The PDK used here is ASAP7 with modified .lib files: the timing, capacitance and power values were changed, while the .lef, .gds and wire RC files are unchanged. All results below are for the modified .lib, and differ from what the original PDK gives.

$ cat src/rtl/i2s_pkg.sv
`default_nettype none
// +----------------------------------------------------------------------+
// | i2s_pkg : shared state type, default sizes and parameter legality    |
// | Revision: 1.0                                                        |
// +----------------------------------------------------------------------+
package i2s_pkg;

  typedef enum logic [0:0] {
    IDLE = 1'b0,
    RUN  = 1'b1
  } i2s_state_e;

  localparam int I2S_DATA_W  = 16;
  localparam int I2S_SLOT_W  = 32;
  localparam int I2S_CLK_DIV = 9;
  localparam int I2S_CNT_W   = 16;

  // A sample plus the one-BCLK I2S delay must fit inside its slot.
  function automatic bit i2s_params_ok(input int data_w, input int slot_w, input int clk_div);
    return (data_w >= 1) && (data_w + 1 <= slot_w) && (clk_div >= 2);
  endfunction

endpackage
`default_nettype wire

$ cat src/rtl/i2s_clk_gen.sv
`default_nettype none
// +----------------------------------------------------------------------+
// | i2s_clk_gen : BCLK divider, falling-edge strobe and frame bit count  |
// | Revision: 1.0                                                        |
// +----------------------------------------------------------------------+
module i2s_clk_gen #(
  parameter int SLOT_W  = 32,
  parameter int CLK_DIV = 9,
  parameter int BIT_W   = $clog2(2*SLOT_W)
) (
  input  logic             clk,
  input  logic             rst,
  input  logic             i_run,
  output logic             o_bclk,
  output logic             o_fall,
  output logic             o_last_bit,
  output logic [BIT_W-1:0] o_bit_cnt
);

  localparam int DIV_W = $clog2(CLK_DIV);

  logic [DIV_W-1:0] div_q, div_d;
  logic             bclk_q, bclk_d;
  logic [BIT_W-1:0] bit_q, bit_d;
  logic             w_div_end;

  always_comb begin
    w_div_end  = (div_q == DIV_W'(CLK_DIV - 1));
    o_fall     = i_run && w_div_end && bclk_q;
    o_last_bit = (bit_q == BIT_W'(2*SLOT_W - 1));
    div_d      = div_q;
    bclk_d     = bclk_q;
    bit_d      = bit_q;
    if (!i_run) begin
      div_d  = '0;
      bclk_d = 1'b0;
      bit_d  = '0;
    end else begin
      div_d = w_div_end ? '0 : div_q + 1'b1;
      if (w_div_end) bclk_d = ~bclk_q;
      if (o_fall)    bit_d  = o_last_bit ? '0 : bit_q + 1'b1;
    end
  end

  always_ff @(posedge clk) begin
    if (rst) begin
      div_q  <= '0;
      bclk_q <= 1'b0;
      bit_q  <= '0;
    end else begin
      div_q  <= div_d;
      bclk_q <= bclk_d;
      bit_q  <= bit_d;
    end
  end

  assign o_bclk    = bclk_q;
  assign o_bit_cnt = bit_q;

endmodule
`default_nettype wire

$ cat src/rtl/i2s_master_tx.sv
`default_nettype none
// +----------------------------------------------------------------------+
// | i2s_master_tx : I2S master transmitter with one-deep sample holding  |
// | Revision: 1.0                                                        |
// +----------------------------------------------------------------------+
module i2s_master_tx
  import i2s_pkg::*;
#(
  parameter int DATA_W  = I2S_DATA_W,
  parameter int SLOT_W  = I2S_SLOT_W,
  parameter int CLK_DIV = I2S_CLK_DIV,
  parameter int CNT_W   = I2S_CNT_W
) (
  input  logic              FPGACLK,
  input  logic              Reset,
  input  logic              en,
  input  logic              in_valid,
  output logic              in_ready,
  input  logic [DATA_W-1:0] sample_L,
  input  logic [DATA_W-1:0] sample_R,
  output logic              BCLK,
  output logic              LRCLK,
  output logic              SDATA,
  output logic              frame_start,
  output logic              underrun,
  output logic [CNT_W-1:0]  underrun_cnt
);

  localparam int BIT_W = $clog2(2*SLOT_W);
  localparam int FRM_W = 2*DATA_W;

  if (!i2s_params_ok(DATA_W, SLOT_W, CLK_DIV)) begin : g_param_check
    $error("i2s_master_tx: illegal DATA_W/SLOT_W/CLK_DIV combination");
  end

  i2s_state_e       state_q, state_d;
  logic [FRM_W-1:0] hold_q, hold_d;
  logic             hold_full_q, hold_full_d;
  logic [FRM_W-1:0] shift_q, shift_d;
  logic             lrclk_q, lrclk_d;
  logic             sdata_q, sdata_d;
  logic             frame_start_q, frame_start_d;
  logic             underrun_q, underrun_d;
  logic [CNT_W-1:0] cnt_q, cnt_d;

  logic             w_run, w_bclk, w_fall, w_last_bit, w_accept, w_load;
  logic [BIT_W-1:0] w_bit_cnt, w_next_bit, w_k;

  assign w_run = (state_q == RUN);

  i2s_clk_gen #(
    .SLOT_W  (SLOT_W),
    .CLK_DIV (CLK_DIV),
    .BIT_W   (BIT_W)
  ) u_clk_gen (
    .clk        (FPGACLK),
    .rst        (Reset),
    .i_run      (w_run),
    .o_bclk     (w_bclk),
    .o_fall     (w_fall),
    .o_last_bit (w_last_bit),
    .o_bit_cnt  (w_bit_cnt)
  );

  always_comb begin
    state_d       = state_q;
    hold_d        = hold_q;
    hold_full_d   = hold_full_q;
    shift_d       = shift_q;
    lrclk_d       = lrclk_q;
    sdata_d       = sdata_q;
    frame_start_d = 1'b0;
    underrun_d    = 1'b0;
    cnt_d         = cnt_q;
    w_load        = 1'b0;
    w_accept      = in_valid && !hold_full_q;
    w_next_bit    = w_last_bit ? '0 : w_bit_cnt + 1'b1;
    w_k           = (w_next_bit >= BIT_W'(SLOT_W)) ? w_next_bit - BIT_W'(SLOT_W) : w_next_bit;

    case (state_q)
      IDLE: begin
        lrclk_d = 1'b0;
        sdata_d = 1'b0;
        if (en) begin
          state_d = RUN;
          w_load  = 1'b1;
        end
      end
      RUN: begin
        if (w_fall) begin
          lrclk_d = (w_next_bit >= BIT_W'(SLOT_W));
          // Left word sits above right word, so one shift chain serves both slots.
          if (w_k >= BIT_W'(1) && w_k <= BIT_W'(DATA_W)) begin
            sdata_d = shift_q[FRM_W-1];
            shift_d = shift_q << 1;
          end else begin
            sdata_d = 1'b0;
          end
          if (w_last_bit) begin
            if (en) w_load  = 1'b1;
            else    state_d = IDLE;
          end
        end
      end
      default: state_d = IDLE;
    endcase

    if (w_load) begin
      frame_start_d = 1'b1;
      if (hold_full_q) begin
        shift_d     = hold_q;
        hold_full_d = 1'b0;
      end else begin
        shift_d    = '0;
        underrun_d = 1'b1;
        if (cnt_q != '1) cnt_d = cnt_q + 1'b1;
      end
    end

    // Only possible while empty, so it never collides with a hold-to-shift copy.
    if (w_accept) begin
      hold_d      = {sample_L, sample_R};
      hold_full_d = 1'b1;
    end
  end

  always_ff @(posedge FPGACLK) begin
    if (Reset) begin
      state_q       <= IDLE;
      hold_q        <= '0;
      hold_full_q   <= 1'b0;
      shift_q       <= '0;
      lrclk_q       <= 1'b0;
      sdata_q       <= 1'b0;
      frame_start_q <= 1'b0;
      underrun_q    <= 1'b0;
      cnt_q         <= '0;
    end else begin
      state_q       <= state_d;
      hold_q        <= hold_d;
      hold_full_q   <= hold_full_d;
      shift_q       <= shift_d;
      lrclk_q       <= lrclk_d;
      sdata_q       <= sdata_d;
      frame_start_q <= frame_start_d;
      underrun_q    <= underrun_d;
      cnt_q         <= cnt_d;
    end
  end

  assign in_ready     = !hold_full_q;
  assign BCLK         = w_bclk;
  assign LRCLK        = lrclk_q;
  assign SDATA        = sdata_q;
  assign frame_start  = frame_start_q;
  assign underrun     = underrun_q;
  assign underrun_cnt = cnt_q;

endmodule
`default_nettype wire

$ cat config.mk
export PLATFORM = asap7
export DESIGN_NAME = i2s_master_tx
export DESIGN_NICKNAME = d
export VERILOG_FILES = /design/src/rtl/i2s_pkg.sv /design/src/rtl/i2s_clk_gen.sv /design/src/rtl/i2s_master_tx.sv
export SDC_FILE = /design/constraint.sdc
export NUM_CORES = 1
export LEC_CHECK = 0
export BUFFER_PORTS_ARGS = -buffer_cell BUFx3_ASAP7_75t_R
export CAP_MARGIN = 30
export CORE_MARGIN = 1
export CORE_UTILIZATION = 56
export CORNER = WC
export DETAILED_ROUTE_END_ITERATION = 12
export GPL_TIMING_DRIVEN = 0
export MAX_ROUTING_LAYER = M5
export PLACE_DENSITY = 0.79
export SYNTH_ARGS = -nofsm -noshare
export SYNTH_HDL_FRONTEND = slang
export SYNTH_HIERARCHICAL = 1
export SYNTH_MINIMUM_KEEP_SIZE = 0
export SYNTH_SLANG_ARGS = --single-unit
export TNS_END_PERCENT = 50
export WC_NLDM_LIB_FILES = /design/modified/asap7sc7p5t_AO_RVT_SS_nldm_211120.lib /design/modified/asap7sc7p5t_INVBUF_RVT_SS_nldm_220122.lib /design/modified/asap7sc7p5t_OA_RVT_SS_nldm_211120.lib /design/modified/asap7sc7p5t_SIMPLE_RVT_SS_nldm_211120.lib /design/modified/asap7sc7p5t_SEQ_RVT_SS_nldm_220123.lib
$ cat constraint.sdc
# times in ps, capacitances in fF
create_clock -name FPGACLK -period 1150 [get_ports FPGACLK]
set_input_delay 345 -clock FPGACLK [delete_from_list [all_inputs] [get_ports FPGACLK]]
set_output_delay 345 -clock FPGACLK [all_outputs]
set_load 5 [all_outputs]
$ cat asap7_excerpts/config.mk
# From asap7/config.mk (excerpt)
# The design's config.mk overrides what is set with ?=.
export DONT_USE_CELLS          = *x1p*_ASAP7* *xp*_ASAP7*
export DONT_USE_CELLS          += SDF* ICG*
export IO_PLACER_H             ?= M4
export IO_PLACER_V             ?= M5
export PLACE_DENSITY ?= 0.60
export MIN_ROUTING_LAYER       ?= M2
export MIN_CLK_ROUTING_LAYER   ?= M4
export MAX_ROUTING_LAYER       ?= M7
$ cat asap7_excerpts/tech.lef
# From asap7/lef/asap7_tech_1x_201209.lef (excerpt)
LAYER M1
  TYPE ROUTING ;
  DIRECTION VERTICAL ;
  PITCH 0.036 ;
  WIDTH 0.018 ;
END M1
LAYER M2
  TYPE ROUTING ;
  DIRECTION HORIZONTAL ;
  WIDTH 0.018 ;
  PITCH 0.045 0.036 ;
END M2
LAYER M3
  TYPE ROUTING ;
  DIRECTION VERTICAL ;
  PITCH 0.036 ;
  WIDTH 0.018 ;
END M3
LAYER M4
  TYPE ROUTING ;
  DIRECTION HORIZONTAL ;
  PITCH 0.048 ;
  WIDTH 0.024 ;
END M4
LAYER M5
  TYPE ROUTING ;
  DIRECTION VERTICAL ;
  PITCH 0.048 ;
  WIDTH 0.024 ;
END M5
LAYER M6
  TYPE ROUTING ;
  DIRECTION HORIZONTAL ;
  PITCH 0.064 ;
  WIDTH 0.032 ;
END M6
LAYER M7
  TYPE ROUTING ;
  DIRECTION VERTICAL ;
  PITCH 0.064 ;
  WIDTH 0.032 ;
  TYPE ROUTING ;
  DIRECTION VERTICAL ;
END M7
# From asap7/lef/asap7sc7p5t_28_R_1x_220121a.lef (excerpt)
SITE asap7sc7p5t
  CLASS CORE ;
  SIZE 0.054 BY 0.270 ;
END asap7sc7p5t
$ cat asap7_excerpts/setRC.tcl
# From asap7/setRC.tcl (excerpt)
# Resistance in kohm and capacitance in fF, per um of wire. Final timing uses extracted values instead.
set_layer_rc -layer M2 -resistance 4.62311E-02 -capacitance 1.84542E-01
set_layer_rc -layer M3 -resistance 3.63251E-02 -capacitance 1.53955E-01
set_layer_rc -layer M4 -resistance 2.03083E-02 -capacitance 1.89434E-01
set_layer_rc -layer M5 -resistance 1.93005E-02 -capacitance 1.71593E-01
set_layer_rc -layer M6 -resistance 1.18619E-02 -capacitance 1.76146E-01
set_layer_rc -layer M7 -resistance 1.25311E-02 -capacitance 1.47030E-01
set_wire_rc -signal -resistance 3.23151E-02 -capacitance 1.73323E-01
set_wire_rc -clock -resistance 5.13971E-02 -capacitance 1.44549E-01
$ cat asap7_excerpts/modified/cells.lib
/* modified .lib (not the original values) */
/* An excerpt, not the whole library; the values are the modified ones that the flow read. It holds,
   for a selection of cell families, the type with the most total area after synthesis (run 1). It
   also covers part of the worst setup path after synthesis (run 1). Delay tables are given for some
   arcs of that path, cut to the rows and columns near its slews and loads. The other tables are
   samples, cut to their first index points. Units and nominal conditions, the same in each file,
   are given once. Everything else is left out. */
/* /design/modified/asap7sc7p5t_AO_RVT_SS_nldm_211120.lib (modified) */
library (asap7sc7p5t_AO_RVT_SS_nldm_211120) {
  delay_model : table_lookup;
  capacitive_load_unit (1,ff);
  leakage_power_unit : "1pW";
  time_unit : "1ps";
  voltage_unit : "1V";
  input_threshold_pct_fall : 50;
  input_threshold_pct_rise : 50;
  nom_voltage : 0.63;
  output_threshold_pct_fall : 50;
  output_threshold_pct_rise : 50;
  slew_lower_threshold_pct_fall : 10;
  slew_lower_threshold_pct_rise : 10;
  slew_upper_threshold_pct_fall : 90;
  slew_upper_threshold_pct_rise : 90;
  lu_table_template (delay_template_7x7_x1) {
    variable_1 : input_net_transition;
    variable_2 : total_output_net_capacitance;
  }
  power_lut_template (power_template_7x7_x1) {
    variable_1 : input_transition_time;
    variable_2 : total_output_net_capacitance;
  }
  cell (AOI211x1_ASAP7_75t_R) {
    area : 0.17496;
    leakage_power () {
      value : 722.098;
    }
    pin (Y) {
      direction : output;
      function : "(!A1 * !B * !C) + (!A2 * !B * !C)";
      timing () {
        related_pin : "A1";
        timing_sense : negative_unate;
        timing_type : combinational;
        cell_rise (delay_template_7x7_x1) {
          index_1 ("5, 10");
          index_2 ("0.72, 1.44");
          values ( \
            "10.9984, 14.8385", \
            "11.7779, 15.621" \
          );
        }
      }
      internal_power () {
        related_pin : "C";
        when : "(!A1 * !A2 * !B)";
        rise_power (power_template_7x7_x1) {
          index_1 ("5, 10");
          index_2 ("0.72, 1.44");
          values ( \
            "0.288004, 0.291088", \
            "0.282006, 0.285449" \
          );
        }
      }
    }
    pin (A1) {
      direction : input;
      capacitance : 0.897663;
    }
    pin (A2) {
      direction : input;
      capacitance : 0.994577;
    }
    pin (B) {
      direction : input;
      capacitance : 0.967737;
    }
    pin (C) {
      direction : input;
      capacitance : 1.0672;
    }
  }
}
/* /design/modified/asap7sc7p5t_INVBUF_RVT_SS_nldm_220122.lib (modified) */
library (asap7sc7p5t_INVBUF_RVT_SS_nldm_211120) {
  lu_table_template (delay_template_7x7_x1) {
    variable_1 : input_net_transition;
    variable_2 : total_output_net_capacitance;
  }
  cell (BUFx2_ASAP7_75t_R) {
    area : 0.0729;
    leakage_power () {
      value : 716.642;
    }
    pin (Y) {
      direction : output;
      function : "A";
    }
    pin (A) {
      direction : input;
      capacitance : 0.673645;
    }
  }
  cell (BUFx3_ASAP7_75t_R) {
    area : 0.08748;
    pin (Y) {
      direction : output;
      function : "A";
      timing () {
        related_pin : "A";
        timing_sense : positive_unate;
        timing_type : combinational;
        cell_fall (delay_template_7x7_x1) {
          index_1 ("20, 40");
          index_2 ("5.76, 11.52, 23.04");
          values ( \
            "22.3043, 28.0047, 38.809", \
            "26.2649, 31.9629, 42.6902" \
          );
        }
      }
    }
    pin (A) {
      direction : input;
      capacitance : 0.78165;
    }
  }
  cell (INVx1_ASAP7_75t_R) {
    area : 0.04374;
    leakage_power () {
      value : 388.937;
    }
    pin (Y) {
      direction : output;
      function : "!A";
      timing () {
        related_pin : "A";
        timing_sense : negative_unate;
        timing_type : combinational;
        cell_rise (delay_template_7x7_x1) {
          index_1 ("5, 10, 20");
          index_2 ("0.72, 1.44, 2.88");
          values ( \
            "7.65074, 11.2599, 18.3866", \
            "9.01323, 12.6473, 19.7821", \
            "11.7117, 15.4222, 22.573" \
          );
        }
      }
    }
    pin (A) {
      direction : input;
      capacitance : 0.572978;
    }
  }
}
/* /design/modified/asap7sc7p5t_OA_RVT_SS_nldm_211120.lib (modified) */
library (asap7sc7p5t_OA_RVT_SS_nldm_211120) {
  lu_table_template (delay_template_7x7_x1) {
    variable_1 : input_net_transition;
    variable_2 : total_output_net_capacitance;
  }
  power_lut_template (power_template_7x7_x1) {
    variable_1 : input_transition_time;
    variable_2 : total_output_net_capacitance;
  }
  cell (OA211x2_ASAP7_75t_R) {
    area : 0.11664;
    leakage_power () {
      value : 1324.38;
    }
    pin (Y) {
      direction : output;
      function : "(A1 * B * C) + (A2 * B * C)";
      timing () {
        related_pin : "A1";
        timing_sense : positive_unate;
        timing_type : combinational;
        cell_rise (delay_template_7x7_x1) {
          index_1 ("5, 10, 20");
          index_2 ("1.44, 2.88");
          values ( \
            "26.1054, 30.6073", \
            "27.0628, 31.5536", \
            "29.1061, 33.61" \
          );
        }
      }
      internal_power () {
        related_pin : "C";
        when : "(!A1 * A2 * B)";
        rise_power (power_template_7x7_x1) {
          index_1 ("5, 10, 20");
          index_2 ("1.44, 2.88");
          values ( \
            "0.196117, 0.201257", \
            "0.195195, 0.20035", \
            "0.193572, 0.199135" \
          );
        }
      }
    }
    pin (A1) {
      direction : input;
      capacitance : 0.552072;
    }
    pin (A2) {
      direction : input;
      capacitance : 0.587312;
    }
    pin (B) {
      direction : input;
      capacitance : 0.445229;
    }
    pin (C) {
      direction : input;
      capacitance : 0.45769;
    }
  }
}
/* /design/modified/asap7sc7p5t_SIMPLE_RVT_SS_nldm_211120.lib (modified) */
library (asap7sc7p5t_SIMPLE_RVT_SS_nldm_211120) {
  lu_table_template (delay_template_7x7_x1) {
    variable_1 : input_net_transition;
    variable_2 : total_output_net_capacitance;
  }
  cell (AND2x2_ASAP7_75t_R) {
    area : 0.08748;
    pin (Y) {
      direction : output;
      function : "(A * B)";
      timing () {
        related_pin : "B";
        timing_sense : positive_unate;
        timing_type : combinational;
        cell_rise (delay_template_7x7_x1) {
          index_1 ("5, 10");
          index_2 ("2.88, 5.76, 11.52");
          values ( \
            "25.261, 32.7704, 46.917", \
            "26.4932, 33.9784, 48.1606" \
          );
        }
      }
    }
    pin (A) {
      direction : input;
      capacitance : 0.496721;
    }
    pin (B) {
      direction : input;
      capacitance : 0.544331;
    }
  }
  cell (AND3x1_ASAP7_75t_R) {
    area : 0.08748;
    leakage_power () {
      value : 1145.93;
    }
    pin (Y) {
      direction : output;
      function : "(A * B * C)";
    }
    pin (A) {
      direction : input;
      capacitance : 0.609021;
    }
    pin (B) {
      direction : input;
      capacitance : 0.567358;
    }
    pin (C) {
      direction : input;
      capacitance : 0.566481;
    }
  }
  cell (NAND2x1_ASAP7_75t_R) {
    area : 0.08748;
    leakage_power () {
      value : 703.731;
    }
    pin (Y) {
      direction : output;
      function : "(!A) + (!B)";
      timing () {
        related_pin : "B";
        timing_sense : negative_unate;
        timing_type : combinational;
        cell_fall (delay_template_7x7_x1) {
          index_1 ("20, 40");
          index_2 ("0.72, 1.44, 2.88");
          values ( \
            "12.8332, 16.2819, 22.2523", \
            "16.5649, 21.3008, 28.7563" \
          );
        }
      }
    }
    pin (A) {
      direction : input;
      capacitance : 1.06363;
    }
    pin (B) {
      direction : input;
      capacitance : 1.06311;
    }
  }
  cell (NOR2x1_ASAP7_75t_R) {
    area : 0.08748;
    leakage_power () {
      value : 987.347;
    }
    pin (Y) {
      direction : output;
      function : "(!A * !B)";
      timing () {
        related_pin : "A";
        timing_sense : negative_unate;
        timing_type : combinational;
        cell_rise (delay_template_7x7_x1) {
          index_1 ("5, 10");
          index_2 ("0.72, 1.44");
          values ( \
            "11.9924, 15.9915", \
            "13.396, 17.4248" \
          );
        }
      }
    }
    pin (A) {
      direction : input;
      capacitance : 1.23167;
    }
    pin (B) {
      direction : input;
      capacitance : 1.25191;
    }
  }
  cell (OR3x1_ASAP7_75t_R) {
    area : 0.08748;
    leakage_power () {
      value : 817.183;
    }
    pin (Y) {
      direction : output;
      function : "(A) + (B) + (C)";
    }
    pin (A) {
      direction : input;
      capacitance : 0.713933;
    }
    pin (B) {
      direction : input;
      capacitance : 0.664174;
    }
    pin (C) {
      direction : input;
      capacitance : 0.664851;
    }
  }
  cell (OR4x1_ASAP7_75t_R) {
    area : 0.10206;
    pin (Y) {
      direction : output;
      function : "(A) + (B) + (C) + (D)";
      timing () {
        related_pin : "D";
        timing_sense : positive_unate;
        timing_type : combinational;
        cell_fall (delay_template_7x7_x1) {
          index_1 ("10, 20, 40");
          index_2 ("0.72, 1.44");
          values ( \
            "31.2715, 34.6787", \
            "32.2407, 35.6524", \
            "33.9616, 37.3772" \
          );
        }
      }
    }
    pin (A) {
      direction : input;
      capacitance : 0.720184;
    }
    pin (B) {
      direction : input;
      capacitance : 0.662844;
    }
    pin (C) {
      direction : input;
      capacitance : 0.657609;
    }
    pin (D) {
      direction : input;
      capacitance : 0.68243;
    }
  }
  cell (OR5x1_ASAP7_75t_R) {
    area : 0.11664;
    pin (Y) {
      direction : output;
      function : "(A) + (B) + (C) + (D) + (E)";
      timing () {
        related_pin : "C";
        timing_sense : positive_unate;
        timing_type : combinational;
        cell_fall (delay_template_7x7_x1) {
          index_1 ("10, 20");
          index_2 ("1.44, 2.88");
          values ( \
            "40.6938, 46.7445", \
            "41.685, 47.7176" \
          );
        }
      }
    }
    pin (A) {
      direction : input;
      capacitance : 0.627975;
    }
    pin (B) {
      direction : input;
      capacitance : 0.565161;
    }
    pin (C) {
      direction : input;
      capacitance : 0.563152;
    }
    pin (D) {
      direction : input;
      capacitance : 0.564816;
    }
    pin (E) {
      direction : input;
      capacitance : 0.613171;
    }
  }
  cell (XNOR2x2_ASAP7_75t_R) {
    area : 0.16038;
    leakage_power () {
      value : 1902.38;
    }
    pin (Y) {
      direction : output;
      function : "(A * B) + (!A * !B)";
      timing () {
        related_pin : "A";
        timing_sense : positive_unate;
        timing_type : combinational;
        when : "B";
        cell_rise (delay_template_7x7_x1) {
          index_1 ("5, 10");
          index_2 ("1.44, 2.88");
          values ( \
            "23.5249, 27.8664", \
            "24.5012, 28.8443" \
          );
        }
      }
    }
    pin (A) {
      direction : input;
      capacitance : 1.18187;
    }
    pin (B) {
      direction : input;
      capacitance : 1.12502;
    }
  }
}
/* /design/modified/asap7sc7p5t_SEQ_RVT_SS_nldm_220123.lib (modified) */
library (asap7sc7p5t_SEQ_RVT_SS_nldm_220123) {
  lu_table_template (delay_template_7x7) {
    variable_1 : input_net_transition;
    variable_2 : total_output_net_capacitance;
  }
  power_lut_template (passive_power_template_7x1) {
    variable_1 : input_transition_time;
  }
  cell (DFFHQNx1_ASAP7_75t_R) {
    area : 0.2916;
    leakage_power () {
      value : 2298.22;
    }
    pin (QN) {
      direction : output;
      function : "IQN";
      timing () {
        related_pin : "CLK";
        timing_sense : non_unate;
        timing_type : rising_edge;
        cell_rise (delay_template_7x7) {
          index_1 ("5, 10");
          index_2 ("0.72, 1.44");
          values ( \
            "59.9373, 66.5852", \
            "61.5094, 68.1528" \
          );
        }
      }
    }
    pin (CLK) {
      direction : input;
      capacitance : 0.553831;
      internal_power () {
        when : "(!D * !QN)";
        fall_power (passive_power_template_7x1) {
          index_1 ("5, 10");
          values ( \
            "0.500945, 0.498611" \
          );
        }
      }
    }
    pin (D) {
      direction : input;
      capacitance : 0.65066;
    }
    ff (IQN,IQNN) {
      clocked_on : "CLK";
      next_state : "!D";
    }
  }
}
(results with the modified .lib)
The excerpt's cells in the synthesized netlist (run 1)
{"cell": "DFFHQNx1", "n": 97, "area_um2": 28.285}
{"cell": "OA211x2", "n": 70, "area_um2": 8.165}
{"cell": "AOI211x1", "n": 32, "area_um2": 5.599}
{"cell": "OR3x1", "n": 44, "area_um2": 3.849}
{"cell": "NAND2x1", "n": 41, "area_um2": 3.587}
{"cell": "BUFx2", "n": 33, "area_um2": 2.406}
{"cell": "INVx1", "n": 37, "area_um2": 1.618}
{"cell": "AND3x1", "n": 14, "area_um2": 1.225}
{"cell": "AND2x2", "n": 9, "area_um2": 0.787}
{"cell": "NOR2x1", "n": 8, "area_um2": 0.700}
{"cell": "OR4x1", "n": 6, "area_um2": 0.612}
{"cell": "XNOR2x2", "n": 3, "area_um2": 0.481}
{"cell": "OR5x1", "n": 2, "area_um2": 0.233}
{"cell": "BUFx3", "n": 1, "area_um2": 0.087}
{"cell": "types not in the excerpt (24)", "n": 54, "area_um2": 6.663}
{"cell": "all cells", "n": 451, "area_um2": 64.298}

Worst setup path after synthesis (run 1), arc by arc
OpenSTA, ideal clock, no wires.
{"block": "synth_launch", "path_kind": "input to register", "input_arrival_ps": 345.0}
{"cell": "AND2x2", "pins": "B to Y", "edge_in_out": "rise to rise", "input_transition_ps": 0.0, "fanout": 4, "load_cap_fF": 3.52, "arc_delay_ps": 25.7}
{"cell": "NAND2x1", "pins": "B to Y", "edge_in_out": "rise to fall", "input_transition_ps": 24.6, "fanout": 1, "load_cap_fF": 0.56, "arc_delay_ps": 12.9}
{"cell": "OR5x1", "pins": "C to Y", "edge_in_out": "fall to fall", "input_transition_ps": 13.2, "fanout": 2, "load_cap_fF": 1.80, "arc_delay_ps": 42.5}
{"cell": "BUFx3", "pins": "A to Y", "edge_in_out": "fall to fall", "input_transition_ps": 20.6, "fanout": 10, "load_cap_fF": 8.47, "arc_delay_ps": 25.1}
{"cell": "OR4x1", "pins": "D to Y", "edge_in_out": "fall to fall", "input_transition_ps": 20.0, "fanout": 1, "load_cap_fF": 1.06, "arc_delay_ps": 33.9}
{"cell": "NAND2x1", "pins": "B to Y", "edge_in_out": "fall to rise", "input_transition_ps": 14.2, "fanout": 1, "load_cap_fF": 0.65, "arc_delay_ps": 14.1}
{"block": "synth_path_end", "arrival_ps": 499.2, "t_required_ps": 1124.0, "slack_ps": 624.9}

(results with the modified .lib)
==> qor.yml, run 1 <==
leakagePower_uw: 0.514
fp-row-count: 39
start_util_pct: 57.4
dp_hpwl_um: 846
cts_buffer_depth: 2
num_vias: 4357
outcome: "complete, no violations"
maxCapViolCount: 0
cts_tree: "built"
setup_slack_ps: 604
final_common_cell: "DFFHQNx1"
finalSetupViolations: 0
syn_avg_cell_area_um2: 0.143
synth_fp_nets: 487
clock_latency_ps: 56
synth_seq_area_share_pct: 44.0
antenna_left: 0
slowest_delay_ps: 93
numCtsBuffers: 9
core-area_um2: 112
grt_pass1_vias: 4237
period_share_pct: 47.5
holdCritStartpoint: "shift_q[23]$_SDFFE_PP0P_"
worstPathCellList: "INVx1 > BUFx3"
start_kind: "register"
syn_area_um2: 64.3
hold_buffers: 0
slew_viol_final: 0
track_usage_pct: 11.9
grt_max_degree: 15
postSynthCellCount: 451
cts_max_level: 3
finalSetupTns_ps: 0
path_clk_slew_ps: 27
place_congestion: 0.603
drt_iter0_markers: 98
synth-seq-cells: 97
drive_gt1_share_pct: 40.5
hold_class: "register to register"
postCtsSetupBuffers: 0
p_per_area_nw_per_um2: 2270
grt_pass1_wl_um: 1940
die_y_um: 12.7
r2r_cells: 12
worstSetupEndpointType: "primary output"
syn_to_final_growth_pct: 13.4
synthTopCellsByArea: "DFFHQNx1 (44%), OA211x2 (13%), AOI211x1 (8.7%)"
r2r_slack_ps: 727
crit_fanout: 5
fin_crit_ps: 546
layout_common_cells: "DFFHQNx1 (97), OA211x2 (70), BUFx3 (58)"
max_freq_mhz: 1830
yosys.area.top_type_share_pct: 44.0
num_antenna_cells: 0
cts_resized: 0
critPathSlowestCell: "DFFHQNx1"
firstDrtPassIters: 3
yosysTopAreaCell: "DFFHQNx1"
viasPerCell: 7.24
drt-total-wl_um: 1170
ir_worst_vdd_mv: 1.21
rsz0062_at_grt: "no"
r2r_start: "state_q$_SDFF_PP0_"
ios: 58
relSlewSlack_pct: 72.5
required_ps: 805
fin_skew_ps: 4.34
ys.warnings.count: 33
ys_types: 38
worst_pin_slew_ps: 88.0
place_ws_ps: 594
clock-sinks: 97
fin_nets: 555
critPathLaunch: "underrun_cnt[6]$_SDFFE_PP0P_"
die_w_um: 12.7
cp.arrival_ps: 201
cts-root-buf: "BUFx4"
dieArea_um2: 162
gr-total-overflow: 0
io_buffers: 57
path_class: "register to primary output"
hold_viol: 0
wire_per_inst_um: 1.95
hold_depth: 1
drc: 0
-- final timing paths --
| path | to |
|---|---|
| setup / recovery | underrun_cnt[6] |
| hold / removal | shift_q[23]$_SDFFE_PP0P_ |
| setup reg to reg | shift_q[9]$_SDFFE_PP0P_ |
| hold reg to reg | shift_q[23]$_SDFFE_PP0P_ |
-- cells in the mapped netlist --
library cell / number
OA21x2: 4
BUFx3: 1
OA211x2: 70
NOR2x1: 8
OR4x1: 6
AND2x2: 9
BUFx5: 1
NAND3x1: 1
XNOR2x2: 3
OR2x2: 5
OAI21x1: 12
AND4x1: 1
AND3x2: 1
INVx8: 1
NAND2x2: 1
OR5x2: 2
BUFx2: 33
XOR2x2: 1
AOI211x1: 32
AND3x1: 14
AO21x1: 5
AOI21x1: 3
OR3x1: 44
BUFx12f: 1
OR5x1: 2
AND2x4: 1
AO31x2: 1
OR4x2: 3
AOI22x1: 1
NOR3x1: 1
NAND2x1: 41
BUFx6f: 2
DFFHQNx1: 97
AO22x1: 2
OR2x4: 1
XNOR2x1: 2
AND5x1: 1
INVx1: 37
-- logic make-up (layout without fill, tap and decap cells) --
kind of cell / Yosys count / in the layout / synth area share, %
AND/OR/NAND/NOR: 142 / 142 / 20.4
AO/OA/AOI/OAI: 130 / 130 / 26.4
flip-flops: 97 / 97 / 44.0
buffers and inverters: 76 / 149 / 7.66
XOR/XNOR: 6 / 6 / 1.54
-- per-stage QoR --
| step | cells | utilization (%) | area, µm² | power (µW) | hold slack (ps) |
|---|---|---|---|---|---|
| after floorplan | 451 | - | 64.3 | 121 | 64.0 |
| after global placement | 586 | 63.9 | 71.6 | 126 | 65.5 |
| after detailed placement | 586 | 63.9 | 71.6 | 126 | 65.7 |
| after CTS | 602 | 65.1 | 72.9 | 166 | 66.3 |
| after global routing | 602 | 65.1 | 72.9 | 170 | 67.5 |
| final | 602 | 65.1 | 72.9 | 166 | 65.7 |
-- routing by layer --
| metal | GRT usage, % | wire (µm) | vias up | part of all wire, % |
|---|---|---|---|---|
| M1 | - | - | 1744 | - |
| M2 | 20.5 | 461 | 2361 | 39 |
| M3 | 18.0 | 590 | 194 | 50 |
| M4 | 2.10 | 69 | 58 | 5.9 |
| M5 | 4.03 | 49 | 0 | 4.2 |
| M6 | - | 0 | 0 | 0 |
| M7 | - | 0 | - | 0 |
-- where the power goes --
part / leakage (µW) / switching, µW / total (µW) / internal, µW
Combinational: 0.314 / 12.6 / 26.2 / 13.3
Sequential: 0.192 / 3.58 / 97.4 / 93.6
Clock: 0.00856 / 29.4 / 42.0 / 12.7
-- area by class of cell --
class,instances,area [µm²]
tap,78,2.27
inverter,38,1.76
sequential,97,28.3
buffer,38,3.16
clock buffer,9,0.919
fill,615,39.1
timing repair buffer,57,4.99
multi-input combinational,278,31.1
clock inverter,7,0.423
-- flip-flops by register name, indices dropped and copies added (netlist names) --
register / flops
u_clk_gen/div_q: 4
SDATA: 1
frame_start: 1
underrun: 1
hold_q: 32
u_clk_gen/o_bit_cnt: 6
shift_q: 32
hold_full_q: 1
LRCLK: 1
underrun_cnt: 16
state_q: 1
u_clk_gen/o_bclk: 1
-- critical path: cells and delay by family (launching register included) --
kind,cells,cell delay [ps]
flops,1,93
buf+inv,2,52
Power figures use the tool's default switching activity.
==> run 2: changes to the inputs <==
Settings changed: ABC_AREA from default to 1, PLACE_DENSITY 0.79 to 0.78.
Clock period 1150 ps to 565 ps, I/O delays scaled along.
(results with the modified .lib)
==> run 2 against run 1 <==
Combinational power increased by 120%; non-clock buffer count down 7; highest routed layer unchanged; largest power group unchanged; first-iteration DRC count is 5.1% higher; critical path type is now register to register; clock power grew 140%; critical path depth grew 11; routed wire length down 1.0%; register-to-register slack got worse by 570 ps.
==> qor.yml, run 2 <==
period_share_pct: 72.7
slew_viol_final: 0
ios: 58
fp-row-count: 40
gr-total-overflow: 0
power.total_uw: 354
dr_wl_m3_um: 568
ir_worst_vdd_mv: 2.29
rsz0062_at_grt: "no"
yosysMostFrequentCell: "DFFHQNx1"
crit_fanout: 10
cts_buffer_depth: 2
wire_per_inst_um: 1.78
track_usage_pct: 11.3
drt-total-wl_um: 1160
wl_m4_um: 75
dieArea_um2: 169
hold_depth: 1
fin_skew_ps: 4.91
max_freq_mhz: 2430
num_antenna_cells: 0
drive_gt1_share_pct: 37.4
hold_class: "register to register"
drt_iter0_markers: 103
place_congestion: 0.585
syn_avg_cell_area_um2: 0.135
hold_buffers: 0
final_common_cell: "DFFHQNx1"
io_buffers: 57
num_vias: 4520
layout_common_cells: "DFFHQNx1 (97), BUFx3 (61), AOI21x1 (59)"
switching_share_pct: 29.1
start_util_pct: 57.3
clock-sinks: 97
postCtsSetupBuffers: 0
yosysTopAreaCell: "DFFHQNx1"
placed_area_um2: 74.9
leakagePower_uw: 0.534
grt_pass1_vias: 4317
relSlewSlack_pct: 60.7
cts-root-buf: "BUFx4"
grt_max_degree: 18
hold_viol: 0
layoutNonFillerInstCount: 652
cp.arrival_ps: 451
synthTopCellsByArea: "DFFHQNx1 (42%), AOI21x1 (10%), NAND2x1 (7.5%)"
ys_types: 33
start_kind: "register"
fin_nets: 603
syn_to_final_growth_pct: 14.5
async_reset_ff_share_pct: 0
path_clk_slew_ps: 29
antenna_left: 0
synth_fp_nets: 535
viasPerCell: 6.93
path_class: "register to register"
p_seq_share_pct: 55.7
die_w_um: 13.0
dp_hpwl_um: 858
p_clk_share_pct: 28.1
drc: 0
fin_area_um2: 77.3
ys_top_cells_by_count: "DFFHQNx1 (97), AOI21x1 (59), NAND2x1 (58), INVx1 (48), AO21x1 (45)"
synth_ff_type: "DFFHQNx1"
die_y_um: 13.0
synth_seq_area_share_pct: 41.9
internal_power_uw: 250
switching_power_uw: 103
maxCapViolCount: 0
clock_latency_ps: 58
worstSetupEndpointType: "register"
core-area_um2: 118
firstDrtPassIters: 4
outcome: "complete, no violations"
ys.warnings.count: 33
cts_max_level: 3
syn_area_um2: 67.5
r2r_slack_ps: 154
cts_tree: "built"
worst_pin_slew_ps: 126
p_comb_share_pct: 16.2
cts_resized: 0
postSynthCellCount: 499
yosys.area.top_type_share_pct: 41.9
p_per_area_nw_per_um2: 4580
hold_ws_ps: 65.1
m2Wirelength_um: 472
fin_crit_ps: 411
r2r_cells: 13
numCtsBuffers: 9
place_inst: 636
synth-seq-cells: 97
finalSetupViolations: 0
required_ps: 605
grt_pass1_wl_um: 1920
finalSetupTns_ps: 0
-- run 2: cell type report --
type / instances / area, µm²
fillers: 635 / 40.5
multi-input cells: 317 / 33.9
flip-flops and latches: 97 / 28.3
repair buffers: 57 / 4.99
plain buffers: 31 / 2.87
inverters: 54 / 2.46
well taps: 80 / 2.33
clock inverters: 7 / 1.56
clock buffers: 9 / 0.919
-- run 2: final timing paths --
kind                                      start                            end
setup reg to reg             state_q$_SDFF_PP0_       shift_q[26]$_SDFFE_PP0P_
hold reg to reg   underrun_cnt[11]$_SDFFE_PP0P_  underrun_cnt[11]$_SDFFE_PP0P_
setup / recovery             state_q$_SDFF_PP0_       shift_q[26]$_SDFFE_PP0P_
hold / removal    underrun_cnt[11]$_SDFFE_PP0P_  underrun_cnt[11]$_SDFFE_PP0P_
-- run 2: kinds of logic (layout without fill, tap and decap cells) --
group / Yosys count / after routing / synth area share, %
AOI/OAI and AO/OA: 184 / 184 / 31.7
xor gates and xnor gates: 7 / 7 / 1.66
buffers and inverters: 85 / 158 / 7.90
DFF: 97 / 97 / 41.9
and+or+nand+nor: 126 / 126 / 16.9
-- run 2: power by group through the flow --
stage | Sequential (µW) | Combinational [µW] | Clock [µW]
floorplan | 203 | 47.5 | 0
global placement | 203 | 56.8 | 0
detailed placement | 203 | 57.3 | 0
CTS | 197 | 57.5 | 100
global route | 198 | 59.8 | 105
finish | 197 | 57.4 | 99.4
-- run 2: metrics by stage --
step	util, %	worst slack [ps]
detailed placement	63.6	155
floorplan	-	184
CTS	65.7	155
global route	65.7	137
finish	65.7	154
global placement	63.6	160
-- run 2: worst max-delay path: stages (launching register included) --
cell and delay, ps:
DFFHQNx1 102, INVx1 30, INVx1 13, OR2x2 23, OR3x1 27, BUFx6f 18
INVx1 24, AOI21x1 25, NOR2x2 25, INVx2 14, AND2x4 26, BUFx2 28
AO21x1 23, AOI21x1 10
-- run 2: routing by layer --
metal	GRT usage, %	share of wire, %
M6	-	0
M4	2.23	6.5
M2	20.0	41
M3	17.2	49
M7	-	0
M5	3.02	3.6
